## src/rtl/pipe_ctrl_pkg.sv

```systemverilog
// Shared types and constants for the pipeline control block.
package pipe_ctrl_pkg;

    // Controller state: frozen after reset, then running.
    typedef enum logic {
        ST_INIT = 1'b0,
        ST_RUN  = 1'b1
    } state_t;

    // Per-cycle reason for the enable/flush pattern, exported for debug.
    typedef enum logic [2:0] {
        CS_INIT   = 3'd0,
        CS_MEM    = 3'd1,
        CS_BRANCH = 3'd2,
        CS_DATA   = 3'd3,
        CS_FETCH  = 3'd4,
        CS_NONE   = 3'd5
    } cause_t;

    // Destination index meaning "no writer"; x0 collapses onto it.
    localparam logic [4:0] NO_REG = 5'd0;

endpackage

```

## src/rtl/pipe_ctrl_sat_counter.sv

```systemverilog
// Saturating event counter with synchronous clear; clear beats increment.
module sat_counter #(
    parameter int CNT_W = 16
) (
    input  logic             i_clk,
    input  logic             i_rst_n,
    input  logic             i_inc,
    input  logic             i_clr,
    output logic [CNT_W-1:0] o_cnt
);

    logic [CNT_W-1:0] r_cnt;

    // Count up, holding at all-ones instead of wrapping.
    always_ff @(posedge i_clk or negedge i_rst_n) begin
        if (!i_rst_n) begin
            r_cnt <= '0;
        end else if (i_clr) begin
            r_cnt <= '0;
        end else if (i_inc && (r_cnt != {CNT_W{1'b1}})) begin
            r_cnt <= r_cnt + CNT_W'(1);
        end
    end

    assign o_cnt = r_cnt;

endmodule

```

## src/rtl/pipe_ctrl.sv

```systemverilog
// Pipeline control: post-reset freeze, stall/flush priority decode,
// destination-register tracking for EX/MA/WB and performance counters.
//
// state   | meaning
// --------+-------------------------------------------------------------
// ST_INIT | pipeline frozen, NOPs injected, down-counter running to 0
// ST_RUN  | normal operation, enables/flushes from priority decode
module pipe_ctrl
    import pipe_ctrl_pkg::*;
#(
    parameter int RESET_CYCLES = 4,
    parameter int CNT_W        = 16
) (
    input  logic             i_clk,
    input  logic             i_rst_n,
    input  logic [4:0]       i_id_rd,
    input  logic             i_id_we,
    input  logic             i_id_valid,
    input  logic             i_hz_data,
    input  logic             i_br_taken,
    input  logic             i_ic_miss,
    input  logic             i_dc_busy,
    input  logic             i_cnt_clr,
    output logic [4:0]       o_ex_wb_reg,
    output logic [4:0]       o_ma_wb_reg,
    output logic [4:0]       o_wb_wb_reg,
    output logic             o_en_if,
    output logic             o_en_id,
    output logic             o_en_ex,
    output logic             o_en_ma,
    output logic             o_en_wb,
    output logic             o_flush_id,
    output logic             o_flush_ex,
    output logic             o_init,
    output logic [CNT_W-1:0] o_cnt_dstall,
    output logic [CNT_W-1:0] o_cnt_mstall,
    output logic [CNT_W-1:0] o_cnt_flush
);

    localparam logic [7:0] INIT_LOAD = 8'(RESET_CYCLES - 1);

    state_t     r_state;
    state_t     w_state_nxt;
    logic [7:0] r_init_cnt;
    cause_t     w_cause;

    logic       w_en_if, w_en_id, w_en_ex, w_en_ma, w_en_wb;
    logic       w_flush_id, w_flush_ex;
    logic [4:0] w_ex_nxt;

    logic [4:0] r_ex_rd, r_ma_rd, r_wb_rd;

    // State register and init down-counter; reset reloads the freeze length.
    always_ff @(posedge i_clk or negedge i_rst_n) begin
        if (!i_rst_n) begin
            r_state    <= ST_INIT;
            r_init_cnt <= INIT_LOAD;
        end else begin
            r_state <= w_state_nxt;
            if ((r_state == ST_INIT) && (r_init_cnt != 8'd0)) begin
                r_init_cnt <= r_init_cnt - 8'd1;
            end
        end
    end

    // Next state, cause priority and the resulting enable/flush pattern.
    always_comb begin
        w_state_nxt = r_state;
        w_cause     = CS_NONE;
        w_en_if     = 1'b1;
        w_en_id     = 1'b1;
        w_en_ex     = 1'b1;
        w_en_ma     = 1'b1;
        w_en_wb     = 1'b1;
        w_flush_id  = 1'b0;
        w_flush_ex  = 1'b0;

        if (r_state == ST_INIT) begin
            w_cause = CS_INIT;
            if (r_init_cnt == 8'd0) begin
                w_state_nxt = ST_RUN;
            end
        end else if (i_dc_busy) begin
            w_cause = CS_MEM;
        end else if (i_br_taken) begin
            // ID is wrong-path here, so its hazard/miss flags are moot.
            w_cause = CS_BRANCH;
        end else if (i_hz_data) begin
            w_cause = CS_DATA;
        end else if (i_ic_miss) begin
            w_cause = CS_FETCH;
        end

        case (w_cause)
            CS_INIT: begin
                {w_en_if, w_en_id, w_en_ex, w_en_ma, w_en_wb} = 5'b00000;
                w_flush_id = 1'b1;
                w_flush_ex = 1'b1;
            end
            CS_MEM: begin
                {w_en_if, w_en_id, w_en_ex, w_en_ma, w_en_wb} = 5'b00000;
            end
            CS_BRANCH: begin
                w_flush_id = 1'b1;
                w_flush_ex = 1'b1;
            end
            CS_DATA: begin
                w_en_if    = 1'b0;
                w_en_id    = 1'b0;
                w_flush_ex = 1'b1;
            end
            CS_FETCH: begin
                w_en_if    = 1'b0;
                w_flush_id = 1'b1;
            end
            default: begin
            end
        endcase
    end

    assign w_ex_nxt = (i_id_valid && i_id_we && !w_flush_ex) ? i_id_rd : NO_REG;

    // Destination tracker; each stage advances only with its enable.
    always_ff @(posedge i_clk or negedge i_rst_n) begin
        if (!i_rst_n) begin
            r_ex_rd <= NO_REG;
            r_ma_rd <= NO_REG;
            r_wb_rd <= NO_REG;
        end else if (r_state == ST_INIT) begin
            r_ex_rd <= NO_REG;
            r_ma_rd <= NO_REG;
            r_wb_rd <= NO_REG;
        end else begin
            if (w_en_ex) r_ex_rd <= w_ex_nxt;
            if (w_en_ma) r_ma_rd <= r_ex_rd;
            if (w_en_wb) r_wb_rd <= r_ma_rd;
        end
    end

    sat_counter #(.CNT_W(CNT_W)) u_cnt_dstall (
        .i_clk   (i_clk),
        .i_rst_n (i_rst_n),
        .i_inc   (w_cause == CS_DATA),
        .i_clr   (i_cnt_clr),
        .o_cnt   (o_cnt_dstall)
    );

    sat_counter #(.CNT_W(CNT_W)) u_cnt_mstall (
        .i_clk   (i_clk),
        .i_rst_n (i_rst_n),
        .i_inc   (w_cause == CS_MEM),
        .i_clr   (i_cnt_clr),
        .o_cnt   (o_cnt_mstall)
    );

    sat_counter #(.CNT_W(CNT_W)) u_cnt_flush (
        .i_clk   (i_clk),
        .i_rst_n (i_rst_n),
        .i_inc   (w_cause == CS_BRANCH),
        .i_clr   (i_cnt_clr),
        .o_cnt   (o_cnt_flush)
    );

    assign o_ex_wb_reg = r_ex_rd;
    assign o_ma_wb_reg = r_ma_rd;
    assign o_wb_wb_reg = r_wb_rd;
    assign o_en_if     = w_en_if;
    assign o_en_id     = w_en_id;
    assign o_en_ex     = w_en_ex;
    assign o_en_ma     = w_en_ma;
    assign o_en_wb     = w_en_wb;
    assign o_flush_id  = w_flush_id;
    assign o_flush_ex  = w_flush_ex;
    assign o_init      = (r_state == ST_INIT);

endmodule
```

## config.mk

```make
export PLATFORM = asap7
export DESIGN_NAME = pipe_ctrl
export DESIGN_NICKNAME = d
export VERILOG_FILES = /design/src/rtl/pipe_ctrl_pkg.sv /design/src/rtl/pipe_ctrl_sat_counter.sv /design/src/rtl/pipe_ctrl.sv
export SDC_FILE = /design/constraint.sdc
export NUM_CORES = 1
export LEC_CHECK = 0
export ABC_AREA = 1
export ABC_CLOCK_PERIOD_IN_PS = 809
export BUFFER_PORTS_ARGS = -buffer_cell BUFx2_ASAP7_75t_R
export CORE_AREA = 1.2 1.2 21.8 13.8
export CORNER = TC
export CTS_CLUSTER_SIZE = 25
export DETAILED_ROUTE_END_ITERATION = 6
export DIE_AREA = 0 0 23 15
export GPL_ROUTABILITY_DRIVEN = 0
export PLACE_DENSITY = 0.56
export SLEW_MARGIN = 20
export SYNTH_ARGS = -nofsm -noshare
export SYNTH_HDL_FRONTEND = slang
export SYNTH_HIERARCHICAL = 1
export SYNTH_MINIMUM_KEEP_SIZE = 0
export SYNTH_SLANG_ARGS = --single-unit
```

## constraint.sdc

```tcl
# times in ps, capacitances in fF
create_clock -name i_clk -period 809 [get_ports i_clk]
set_clock_uncertainty 10 [all_clocks]
set_input_delay 80.9 -clock i_clk [delete_from_list [all_inputs] [get_ports i_clk]]
set_output_delay 80.9 -clock i_clk [all_outputs]
set_load 2 [all_outputs]
```

==> run summary, run 1 <==
The critical path goes through NOR2x1 > OA21x2 > OA21x2 > BUFx2. The share of post-route cells with drive strength above 1 was 27.49%; the M4 track utilization from global routing was 2.218%. The number of distinct standard cells referenced by the synthesized netlist is 27. After global routing, the most crowded layer is M2. The die span in x is 23 um. For the worst setup timing slack at the placement stage, the log shows 366.0 ps. The number of iterations in the first detailed-routing pass is 3. The buffer count from post-CTS setup fixing is 0. STA puts the critical path data arrival time at 372 ps. For the count of antenna diodes in the layout, the log shows 0. The run gives 0 as the final hold violation count.

The tool flagged a number of max-cap violations equal to 0. The kind of start point of the critical path was a flip-flop. The area growth from synthesis to layout is 16.56%. A synthesized cell averages 0.1355 um^2.

With fillers left out, the area of the finished cells amounts to 87.66 um^2. The clock-pin transition on the worst setup and hold timing paths is 25 ps. Dividing the detail-routed wire length by the instance count gives 2.002 um. The worst setup path is captured at an output pin.

Summed over all layers, the global routing overflow is 0. Areal power density over the cells: 2521 nW/um^2. The delay of the slowest critical-path stage works out to 131 ps. TritonCTS built the clock tree. The H-tree generated during clock tree synthesis spans 3 levels. The placement-stage cell area was 85.58 um^2; the DRC violation count after routing was 0. The logs give 34.39% for the share of the core filled with cells and 0 for the post-cts sizing count. The logs give 2158 MHz for the fmax and 20.49 ps for the minimum hold slack.

The setup path with the least slack is of type reg -> out. The run gives 72 as the number of clock sinks. The floorplan has 46 rows. The logs give 0 for the count of final setup violators and 345.7 ps for the worst setup slack after layout.

Summed over its instances, the top area cell type makes up 36.29% of the synthesized netlist area. The starting utilization of the core area is 29.51%. The pin slew with the least headroom to its limit is 198.5 ps.

In this run the worst hold path is classified as in -> reg. The logs give 1.253 mm for the half-perimeter wire length after detailed placement and 345.0 um^2 for the die footprint. The slowest stage of the critical path is the DFFASRHQNx1_ASAP7_75t_R cell. For the largest vdd supply drop, the log shows 0.0008441 V. In this run the clock root is driven by a BUFx4_ASAP7_75t_R.

The logs give 5117 for the detailed-route via count and 2 for the buffer levels on the longest clock path. The routed design uses 699 um of M3 wire. Via count of the first global-routing pass: 4655.

The area of the core is 254.9 um^2. Port buffering added 84 buffers. The total standard cell area after synthesis was 75.20 um^2; the buffers plus inverters on the worst setup path was 1.

The total routing usage reported by global routing was 5.770%. Leaving out fill and tap cells, the most frequent cells in the layout are INVx1_ASAP7_75t_R, BUFx2_ASAP7_75t_R, NAND2x1_ASAP7_75t_R. After detailed routing, the M4 layer carries 112 um of wire. Global routing consumed, on the M3 layer, 9.968% of the routing resources. The flow ran to the end, and the final reports show no timing, DRC or antenna violations. Pin placement for this block handled 85 I/O pins.

The logs give 756 um for the M2 wire length and 59.56 nW for the leakage component of the power. Across the whole layout, storage elements account for 27.29 um^2. Area of combinational cells with multiple inputs: 40.65 um^2. Summed over all instances, the cell type with the most area after synthesis is DFFASRHQNx1_ASAP7_75t_R. The logs give 0 for the post-route antenna net violation count and 36.29% for the sequential cell area fraction in the yosys report. The final layout contains routed wiring with a total length of 1.612 mm. After the last flow step, the layout net total stands at 722.

Setup repair after global routing left no endpoint under its margin. The total negative setup slack was 0 ps; the number of standard cells after synthesis was 555. In the global route stage, M2 resource usage came out at 14.82%. Overall power consumption after layout is estimated at 221.0 uW. The count of routing violations after the opening detailed-route iteration came out at 82. The die is 15 um tall. After detailed routing, the number of vias per cell comes to 6.357.

For the clock latency at the later pin of the worst-skew pair, the log shows 65 ps. The number of placed instances, taps included, is 789. The cell class contributing the biggest share of worst-path delay was flip-flops. In this run the worst path has a maximum fanout of 16.

Ranked by total cell area, the synthesized netlist is headed by DFFASRHQNx1_ASAP7_75t_R, NAND2x1_ASAP7_75t_R, AOI21x1_ASAP7_75t_R. Entering global routing, the biggest net connects 46 pins. After clock tree synthesis, the flow added hold-fix buffers numbering 0. The logs give 2.517 mm for the global-route wire length before repair and 0 for the count of final max-slew check failures. The relative slew slack was 37.98%. For this run, the number of Yosys warnings is 35. Once layout is complete, the cells apart from fillers number 805.

Dominant cell type by count on the critical path: OA21x2_ASAP7_75t_R. For the finished layout, the period the worst path requires is 463.3 ps. The number of CTS-inserted buffers came out at 9. The worst path uses 57.27% of the clock period.

STA puts the critical path data required time at 718 ps. Number of storage elements in the synthesis netlist: 72. Fill cells in the final layout number 1264.
[metal layers]
layer  share of wire [%]  vias to the layer above
M6                     0                        0
M5                   2.7                        0
M7                     0                        -
M1                     -                     1957
M3                    43                      220
M4                   6.9                       68
M2                    47                     2872
[kinds of logic after synthesis]
| group | count (synthesis) | share of synthesized area, % |
|---|---|---|
| flops | 72 | 36.29 |
| compound gates | 122 | 19.08 |
| other cells | 4 | 0.2326 |
| buf+inv | 116 | 9.422 |
| xor+xnor | 20 | 4.265 |
| simple gates | 221 | 30.71 |
[final cells by class]
type	instances	share of cell area (%)
Multi-Input combinational cell	363	46.37
Sequential cell	72	31.14
Timing Repair Buffer	92	8.184
Inverter	98	5.289
Tie cell	72	3.593
Tap cell	92	3.061
Clock buffer	14	2.146
Clock inverter	2	0.2162
[power breakdown]
group          internal (mW)  switching, mW  leakage, nW  total (mW)
Sequential            0.0746        0.00786         11.0      0.0825
Clock                 0.0450         0.0402         2.70      0.0852
Combinational         0.0199         0.0334         45.8      0.0533
[worst paths after layout]
kind                       slack [ps]  cells past startpoint                                 to                              start
max reg2reg                       361                      8  u_cnt_mstall/o_cnt[1]$_DFFE_PN0P_                  r_state$_DFF_PN0_
min                                20                      3         o_ex_wb_reg[1]$_DFFE_PN0P_                         i_id_rd[1]
max                               346                      4                            o_en_if                  r_state$_DFF_PN0_
min reg2reg                        55                      1  u_cnt_mstall/o_cnt[2]$_DFFE_PN0P_  u_cnt_mstall/o_cnt[2]$_DFFE_PN0P_
max in group asynchronous         605                      2          r_init_cnt[0]$_DFFE_PN1P_                            i_rst_n
min in group asynchronous          22                      1   u_cnt_flush/o_cnt[6]$_DFFE_PN0P_                            i_rst_n
[cells in the mapped netlist]
cell type / count
INVx3_ASAP7_75t_R: 1
NOR2x2_ASAP7_75t_R: 17
BUFx12_ASAP7_75t_R: 3
INVx5_ASAP7_75t_R: 3
AND3x1_ASAP7_75t_R: 7
INVx1_ASAP7_75t_R: 84
NAND3x1_ASAP7_75t_R: 12
AOI21x1_ASAP7_75t_R: 48
AO22x1_ASAP7_75t_R: 10
OAI21x1_ASAP7_75t_R: 35
XNOR2x2_ASAP7_75t_R: 1
AND2x2_ASAP7_75t_R: 13
NOR2x1_ASAP7_75t_R: 63
DFFASRHQNx1_ASAP7_75t_R: 72
OA21x2_ASAP7_75t_R: 8
NAND2x1_ASAP7_75t_R: 78
OR2x2_ASAP7_75t_R: 3
AOI211x1_ASAP7_75t_R: 3
TIEHIx1_ASAP7_75t_R: 4
BUFx2_ASAP7_75t_R: 6
BUFx6f_ASAP7_75t_R: 9
AO31x2_ASAP7_75t_R: 3
INVx2_ASAP7_75t_R: 10
NOR3x1_ASAP7_75t_R: 18
NAND2x2_ASAP7_75t_R: 10
XOR2x2_ASAP7_75t_R: 19
AO21x1_ASAP7_75t_R: 15
[worst min-delay path, stage by stage]
cell and delay, ps:
BUFx2_ASAP7_75t_R 16, OAI21x1_ASAP7_75t_R 8, OAI21x1_ASAP7_75t_R 8
(Power assumes the default switching activity.)
==> run 2: changes to the inputs <==
ABC_CLOCK_PERIOD_IN_PS = 381   (was 809)
PLACE_DENSITY = 0.57   (was 0.56)
clock period = 381 ps   (was 809 ps; I/O delays follow)
==> run 2 against run 1 <==
Effect of this change:
- combinational power up 120%
- design area up 0.82%
- final cell count up 2.1%
- critical path depth up 2
- die area unchanged
- setup slack worse by 310 ps
- total power up 100%
- sequential share of layout area down 0.25 points
- flip-flop and latch count unchanged
- critical path type unchanged
- largest power group is now sequential cells
==> run summary, run 2 (synthesized netlist as in run 1, its figures left out) <==
Of the cells placed in the final design, the portion with a size suffix greater than 1 is 29.18%. TritonCTS built the clock tree. For this run, the share of the core covered by cells in the final layout is 34.67%.

Setup repair after global routing left no endpoint under its margin. The tightest min-delay check is of the in -> reg type. The first global-routing pass estimated 2.566 mm of wire. In this run, the number of DRC markers left after iteration 0 of detailed routing was 117. Timing would allow up to 2863 MHz.

Kind of critical path: reg -> out. Entering global routing, the biggest net connects 28 pins. Measured against its own limit, the worst slew margin works out to 56.60%. The run finished with clean final reports. Final hold analysis gives a worst-case slack of 8.885 ps.

Clock-pin transition on the worst setup and hold timing paths: 22 ps. Global routing used 5.917% of the available tracks across all layers. The longest clock path from root to sink contains 2 buffers. Relative to the synthesized area, the layout overhead comes to 17.51%. The number of antenna diodes in the final layout is 0.

The worst setup path is captured at an output pin. The logs give 254.9 um^2 for the area of the core and 740 for the number of nets in the layout. Port buffering added 84 buffers. The clock net in this run drives a total of 72 sinks.

The design draws 446.3 uW. Placement-stage cell area: 85.73 um^2. Detailed placement finished with a half-perimeter wire length of 1.274 mm.

For this design the top-level I/O count stands at 85. Adding up every negative setup slack in the final design gives 0 ps. For the number of CTS-inserted buffers, the log shows 9.

The die span in x came out at 23 um. Post-route antenna net violation count: 0. The clock latency at the later pin of the worst-skew pair was 65 ps; the final non-filler cell area was 88.37 um^2. The areal power density over the cells is 5050 nW/um^2. The average wire length per cell after detail routing works out to 2.005 um. The library cell used most frequently in the layout, excluding fill and tap cells, is BUFx2_ASAP7_75t_R. The buffer count from post-CTS setup fixing came out at 0. Row generation in the floorplan step produced 46 rows. CTS built an H-tree with a depth of 3.

The height of the chip is 15 um, and the via density per instance is 6.304. The worst path uses 91.66% of the clock period. The maximum net fanout on the critical path was 17; the detailed-route via count was 5182. The kind of start point of the critical path is a flip-flop. Across the VDD grid, the largest voltage drop is 0.001972 V.

Die footprint: 345.0 um^2. In the layout the commonest cells are BUFx2_ASAP7_75t_R, INVx1_ASAP7_75t_R, NAND2x1_ASAP7_75t_R. Count of final max-slew check failures: 0. The root cell of the clock tree is BUFx4_ASAP7_75t_R.

The logs give 301 ps for the data arrival time of the worst path and 0 for the final hold violation count. For this run, design rule violations remaining after detail routing come to 0. The analysis attributes to cell leakage a power of 59.76 nW. For the starting utilization of the core area, the log shows 29.51%. Wires add up to 1.648 mm. Setup violations remaining at the end of the flow were counted as 0. For the via count of the first global-routing pass, the log shows 4716.

The tool flagged a number of max-cap violations equal to 0. For the pin with the worst max-slew slack, the measured transition is 138.9 ps. The final critical-path required period was 349.2 ps.

Global routing finished with a remaining overflow of 0. The first detailed-routing pass ran for 5 iterations. The data required time at the worst endpoint was 333 ps.
==> run 2: path summary, 6_finish.rpt <==
kind | startpoint | endpoint | slack, ps | depth (start not counted)
max | r_state$_DFF_PN0_ | o_flush_ex | 32 | 6
min | i_dc_busy | o_ex_wb_reg[1]$_DFFE_PN0P_ | 9 | 4
max reg2reg | u_cnt_flush/o_cnt[3]$_DFFE_PN0P_ | u_cnt_flush/o_cnt[10]$_DFFE_PN0P_ | 59 | 8
min reg2reg | u_cnt_mstall/o_cnt[1]$_DFFE_PN0P_ | u_cnt_mstall/o_cnt[1]$_DFFE_PN0P_ | 54 | 1
max in group asynchronous | i_rst_n | u_cnt_mstall/o_cnt[0]$_DFFE_PN0P_ | 236 | 4
min in group asynchronous | i_rst_n | u_cnt_mstall/o_cnt[12]$_DFFE_PN0P_ | 13 | 3
==> run 2: final cells by class <==
cell class,count,area (um^2)
fillers,1285,166.5
multi-input cells,363,40.65
flip-flops and latches,72,27.29
repair buffers,110,8.267
inverters,98,4.636
tie cells,72,3.149
well taps,92,2.683
clock buffers,13,1.545
clock inverters,2,0.1458
==> run 2: power by group <==
group | total [mW] | switching, mW | internal, mW
clock | 0.156 | 0.0802 | 0.0755
sequential | 0.175 | 0.0163 | 0.158
combinational | 0.116 | 0.0724 | 0.0435
==> run 2: timing repair <==
| item | CTS | global route |
|---|---|---|
| hold endpoints to repair | 29 | 0 |
| gates resized for setup | 0 | 0 |
| hold buffers | 13 | 0 |
==> run 2: critical path, cell delays in order, from the launching register on <==
cell	delay, ps
DFFASRHQNx1_ASAP7_75t_R	64
BUFx3_ASAP7_75t_R	44
NOR2x2_ASAP7_75t_R	21
BUFx3_ASAP7_75t_R	36
AO21x1_ASAP7_75t_R	36
INVx1_ASAP7_75t_R	12
BUFx2_ASAP7_75t_R	22
==> run 2: per-stage QoR <==
stage / setup WS [ps] / cells
after global placement: 70.73 / 794
after global routing: 13.60 / 822
after floorplan: 32.03 / 623
after CTS: 24.00 / 822
final: 31.77 / 822
after detailed placement: 63.82 / 794
==> run 2: metal layers <==
metal | global-route usage (%) | wire length, um | part of all wire [%]
M2 | 16.13 | 809 | 49
M3 | 9.343 | 673 | 41
M4 | 2.063 | 108 | 6.6
M5 | 1.674 | 56 | 3.4
M6 | 0 | 0 | 0
M7 | 0 | 0 | 0
==> run 3: changes to the inputs <==
CORE_AREA = 1.2 1.2 21.2 13.5   (was 1.2 1.2 21.8 13.8)
DIE_AREA = 0 0 22.4 14.7   (was 0 0 23 15)
SYNTH_HIERARCHICAL = unset   (was 1)
SYNTH_MINIMUM_KEEP_SIZE = unset   (was 0)
==> run 3 against run 2 <==
Effect of this change:
- combinational power decreased by 41%
- clock power about the same
- via count decreased by 1.1%
- non-clock buffer count decreased by 1
- critical path depth decreased by 1
- total power decreased by 18%
- hold slack got worse by 6.0 ps
- critical path type unchanged
- highest routed layer unchanged
==> run summary, run 3 <==
The half-perimeter wire length after detailed placement is 1.201 mm, and the post-route antenna net violation count is 0. Counting every instance in the synthesized netlist gives 547. The tools report the data arrival time of the worst path as 302 ps.

The die footprint is 329.3 um^2. The share of total power dissipated in the clock network is 42.7%. The number of I/O port buffers is 84. The tools report the root cell of the clock tree as BUFx4_ASAP7_75t_R. The launching element of the worst setup path was r_state$_DFF_PN0_. Once layout is done, the placed cells without fillers occupy 85.37 um^2.

The netlist uses 28 different library cells. In this run the count of I/O pins placed on the die edge is 85. The tools report the detailed-route via count as 5123. In this run, placement finished with an instance count of 785. Post-cts sizing count: 0. Maximum net fanout on the critical path: 14. The worst pin sits at a relative slew slack of 65.58%. For the Yosys warning count, the log shows 1. Setup repair after global routing left no endpoint under its margin.

The tools report the global-route wire length before repair as 2.410 mm. For the total routing usage reported by global routing, the log shows 5.843%. In the post-synthesis netlist, the biggest area contributors are DFFASRHQNx1_ASAP7_75t_R, NAND2x1_ASAP7_75t_R, NOR2x1_ASAP7_75t_R.

The first routing iteration left 112 violations. Clock-pin slew was measured on the worst setup and hold paths at 28 ps. The areal power density over the cells was 4285 nW/um^2. In this run the deepest clock path goes through 2 buffers. Compared with the post-synthesis result, the final layout area differs by 20.45%. Summed over its instances, the top area cell type makes up 38.51% of the synthesized netlist area.

The flow ran to the end, and the final reports show no timing, DRC or antenna violations. In the layout the commonest cells are BUFx2_ASAP7_75t_R, NAND2x1_ASAP7_75t_R, INVx1_ASAP7_75t_R. The number of storage elements in the synthesis netlist was 72. Following the worst setup path forward leads to its endpoint at o_en_if. For this configuration, the core starts out at a cell density of 29.27%. The average instance in the mapped netlist occupies 0.1296 um^2.

STA classifies the critical path endpoint as an output pin. Across the run, the number of max-cap violations was 0. The floorplan step set the die width to 22.40 um. The total standard cell area after synthesis is 70.87 um^2. Switching power of the nets: 151.8 uW. Clock latency on the worst-skew pair, taken at its later pin, is 67 ps. The largest vdd supply drop is 0.001821 V, and the period utilization is 91.88%. Kind of start point of the critical path: a flip-flop. The final layout contains 734 nets. STA puts the critical path data required time at 333 ps. In this run the worst hold path is classified as in -> async.

Of the total power, registers draw 38.5%. The number of clock sinks is 72. Sorting the synthesized cells by how often they occur yields NAND2x1_ASAP7_75t_R, INVx1_ASAP7_75t_R, NOR2x1_ASAP7_75t_R, DFFASRHQNx1_ASAP7_75t_R, OAI21x1_ASAP7_75t_R.

Across all hold checks on the routed design, the worst slack comes to 2.896 ps. The initialized floorplan defines 45 standard-cell rows. For the filler cell count, the log shows 1243. The logs give 214.0 uW for the cell-internal power and 2857 MHz for the fmax. The worst reg2reg path depth was 7. The via count of the first global-routing pass is 4488. The routed wire length came out at 1.564 mm. The number of iterations in the first detailed-routing pass was 3; the average wire length per cell after detail routing was 1.919 um. In the routed layout, each cell is associated on average with a via count of 6.286. Buffers inserted during clock tree synthesis total 9.

Sequential cells were found to cover 38.51% of the synthesized design area. For this run, the number of standard cells in the final layout without fillers is 815. The share of synthesized flip-flops with an asynchronous set or reset is 100.0%, and the global route total overflow is 0. The leakage component of the power came out at 62.14 nW. The largest total area in the synthesized netlist belongs to DFFASRHQNx1_ASAP7_75t_R. Setup violations remaining at the end of the flow were counted as 0.

Setup total negative slack on the finished layout was measured at 0 ps. The run gives 0 as the final hold violation count. In this run the vertical extent of the chip is 14.70 um. The most instantiated flip-flop cell in the synthesis netlist is DFFASRHQNx1_ASAP7_75t_R. The count of antenna diodes in the layout is 0. The core region is 242.1 um^2. TritonCTS built the clock tree.

In this run the cell area measured after placement is 82.23 um^2. In this run switching power makes up 41.49% of total power. The share of total power dissipated in combinational logic is 18.8%.

The cell with the most instances after synthesis was NAND2x1_ASAP7_75t_R. CTS H-tree depth: 3. The critical path in this run is classified as reg -> out. The pin slew with the least headroom to its limit was 110.1 ps. The DRC violation count after routing is 0. The clock period could shrink to 350.0 ps. The tools report the worst flop-to-flop path endpoint as u_cnt_flush.o_cnt[7]$_DFFE_PN0P_. The count of final max-slew check failures was 0. The worst register-to-register path begins at u_cnt_flush.o_cnt[0]$_DFFE_PN0P_.

The library cell used most frequently in the layout, excluding fill and tap cells, is BUFx2_ASAP7_75t_R. The share of post-route cells with drive strength above 1 is 25.10%, and the slack of the worst reg-to-reg path is 56 ps. Entering global routing, the biggest net connects 35 pins.
[run 3: per-stage QoR]
step / utilization (%) / power, mW / setup WS, ps
floorplan: - / 0.1918 / 92.96
global placement: 33.97 / 0.2122 / 62.34
detailed placement: 33.97 / 0.2124 / 58.37
CTS: 35.26 / 0.3711 / 26.64
global route: 35.26 / 0.3818 / 14.22
finish: 35.26 / 0.3658 / 30.96
[run 3: cells by family (layout without fill, tap and decap cells)]
| group | count (synthesis) | count (layout) | share of synthesized area (%) |
|---|---|---|---|
| XOR/XNOR | 17 | 17 | 3.847 |
| buffers and inverters | 106 | 213 | 7.653 |
| other | 1 | 72 | 0.06172 |
| AND/OR/NAND/NOR | 241 | 241 | 31.97 |
| AO/OA/AOI/OAI | 110 | 110 | 17.96 |
| flip-flops | 72 | 72 | 38.51 |
[run 3: worst max-delay path, cell delays in order (launching register included)]
cell                     delay (ps)
DFFASRHQNx1_ASAP7_75t_R         100
NOR2x1_ASAP7_75t_R               33
BUFx3_ASAP7_75t_R                34
AND2x2_ASAP7_75t_R               28
OA21x2_ASAP7_75t_R               17
BUFx2_ASAP7_75t_R                21
[run 3: how the worst min path moves through the flow]
stage	slack, ps	endpoint	cells after the start
after floorplan	1	r_init_cnt[0]$_DFFE_PN1P_	0
after global placement	48	o_ex_wb_reg[0]$_DFFE_PN0P_	1
after detailed placement	48	o_ex_wb_reg[0]$_DFFE_PN0P_	1
after CTS	1	u_cnt_flush.o_cnt[8]$_DFFE_PN0P_	4
after global routing	0.7	u_cnt_flush.o_cnt[8]$_DFFE_PN0P_	4
final	3	u_cnt_flush.o_cnt[8]$_DFFE_PN0P_	4
[run 3: per-layer routing]
layer | vias up | track usage (%) | routed length (um)
M6 | 0 | 0 | 0
M1 | 1967 | - | -
M5 | 0 | 1.742 | 59
M7 | - | 0 | 0
M4 | 59 | 2.231 | 120
M3 | 221 | 9.169 | 619
M2 | 2876 | 15.70 | 765
[run 3: power by group through the flow]
stage	clock (mW)	combinational, mW	sequential [mW]
after floorplan	0	0.0472	0.145
after global placement	0	0.0671	0.145
after detailed placement	0	0.0672	0.145
after CTS	0.160	0.0698	0.141
after global routing	0.167	0.0734	0.141
final	0.156	0.0689	0.141
[run 3: repair_timing]
| action | 4_1_cts | 5_1_grt |
|---|---|---|
| setup buffers | 0 | 0 |
| hold buffers | 14 | 0 |
| endpoints found under the setup margin | 0 | 0 |
| hold endpoints to repair | 29 | 0 |
[run 3: final cells by class]
cell class,count,area [um^2],share of cell area [%]
repair buffers,109,8.223,9.633
tie cells,72,3.149,3.689
clock buffers,9,0.9185,1.076
flip-flops and latches,72,27.29,31.97
inverters,88,3.849,4.509
clock inverters,7,1.196,1.401
well taps,90,2.624,3.074
multi-input cells,368,38.11,44.65
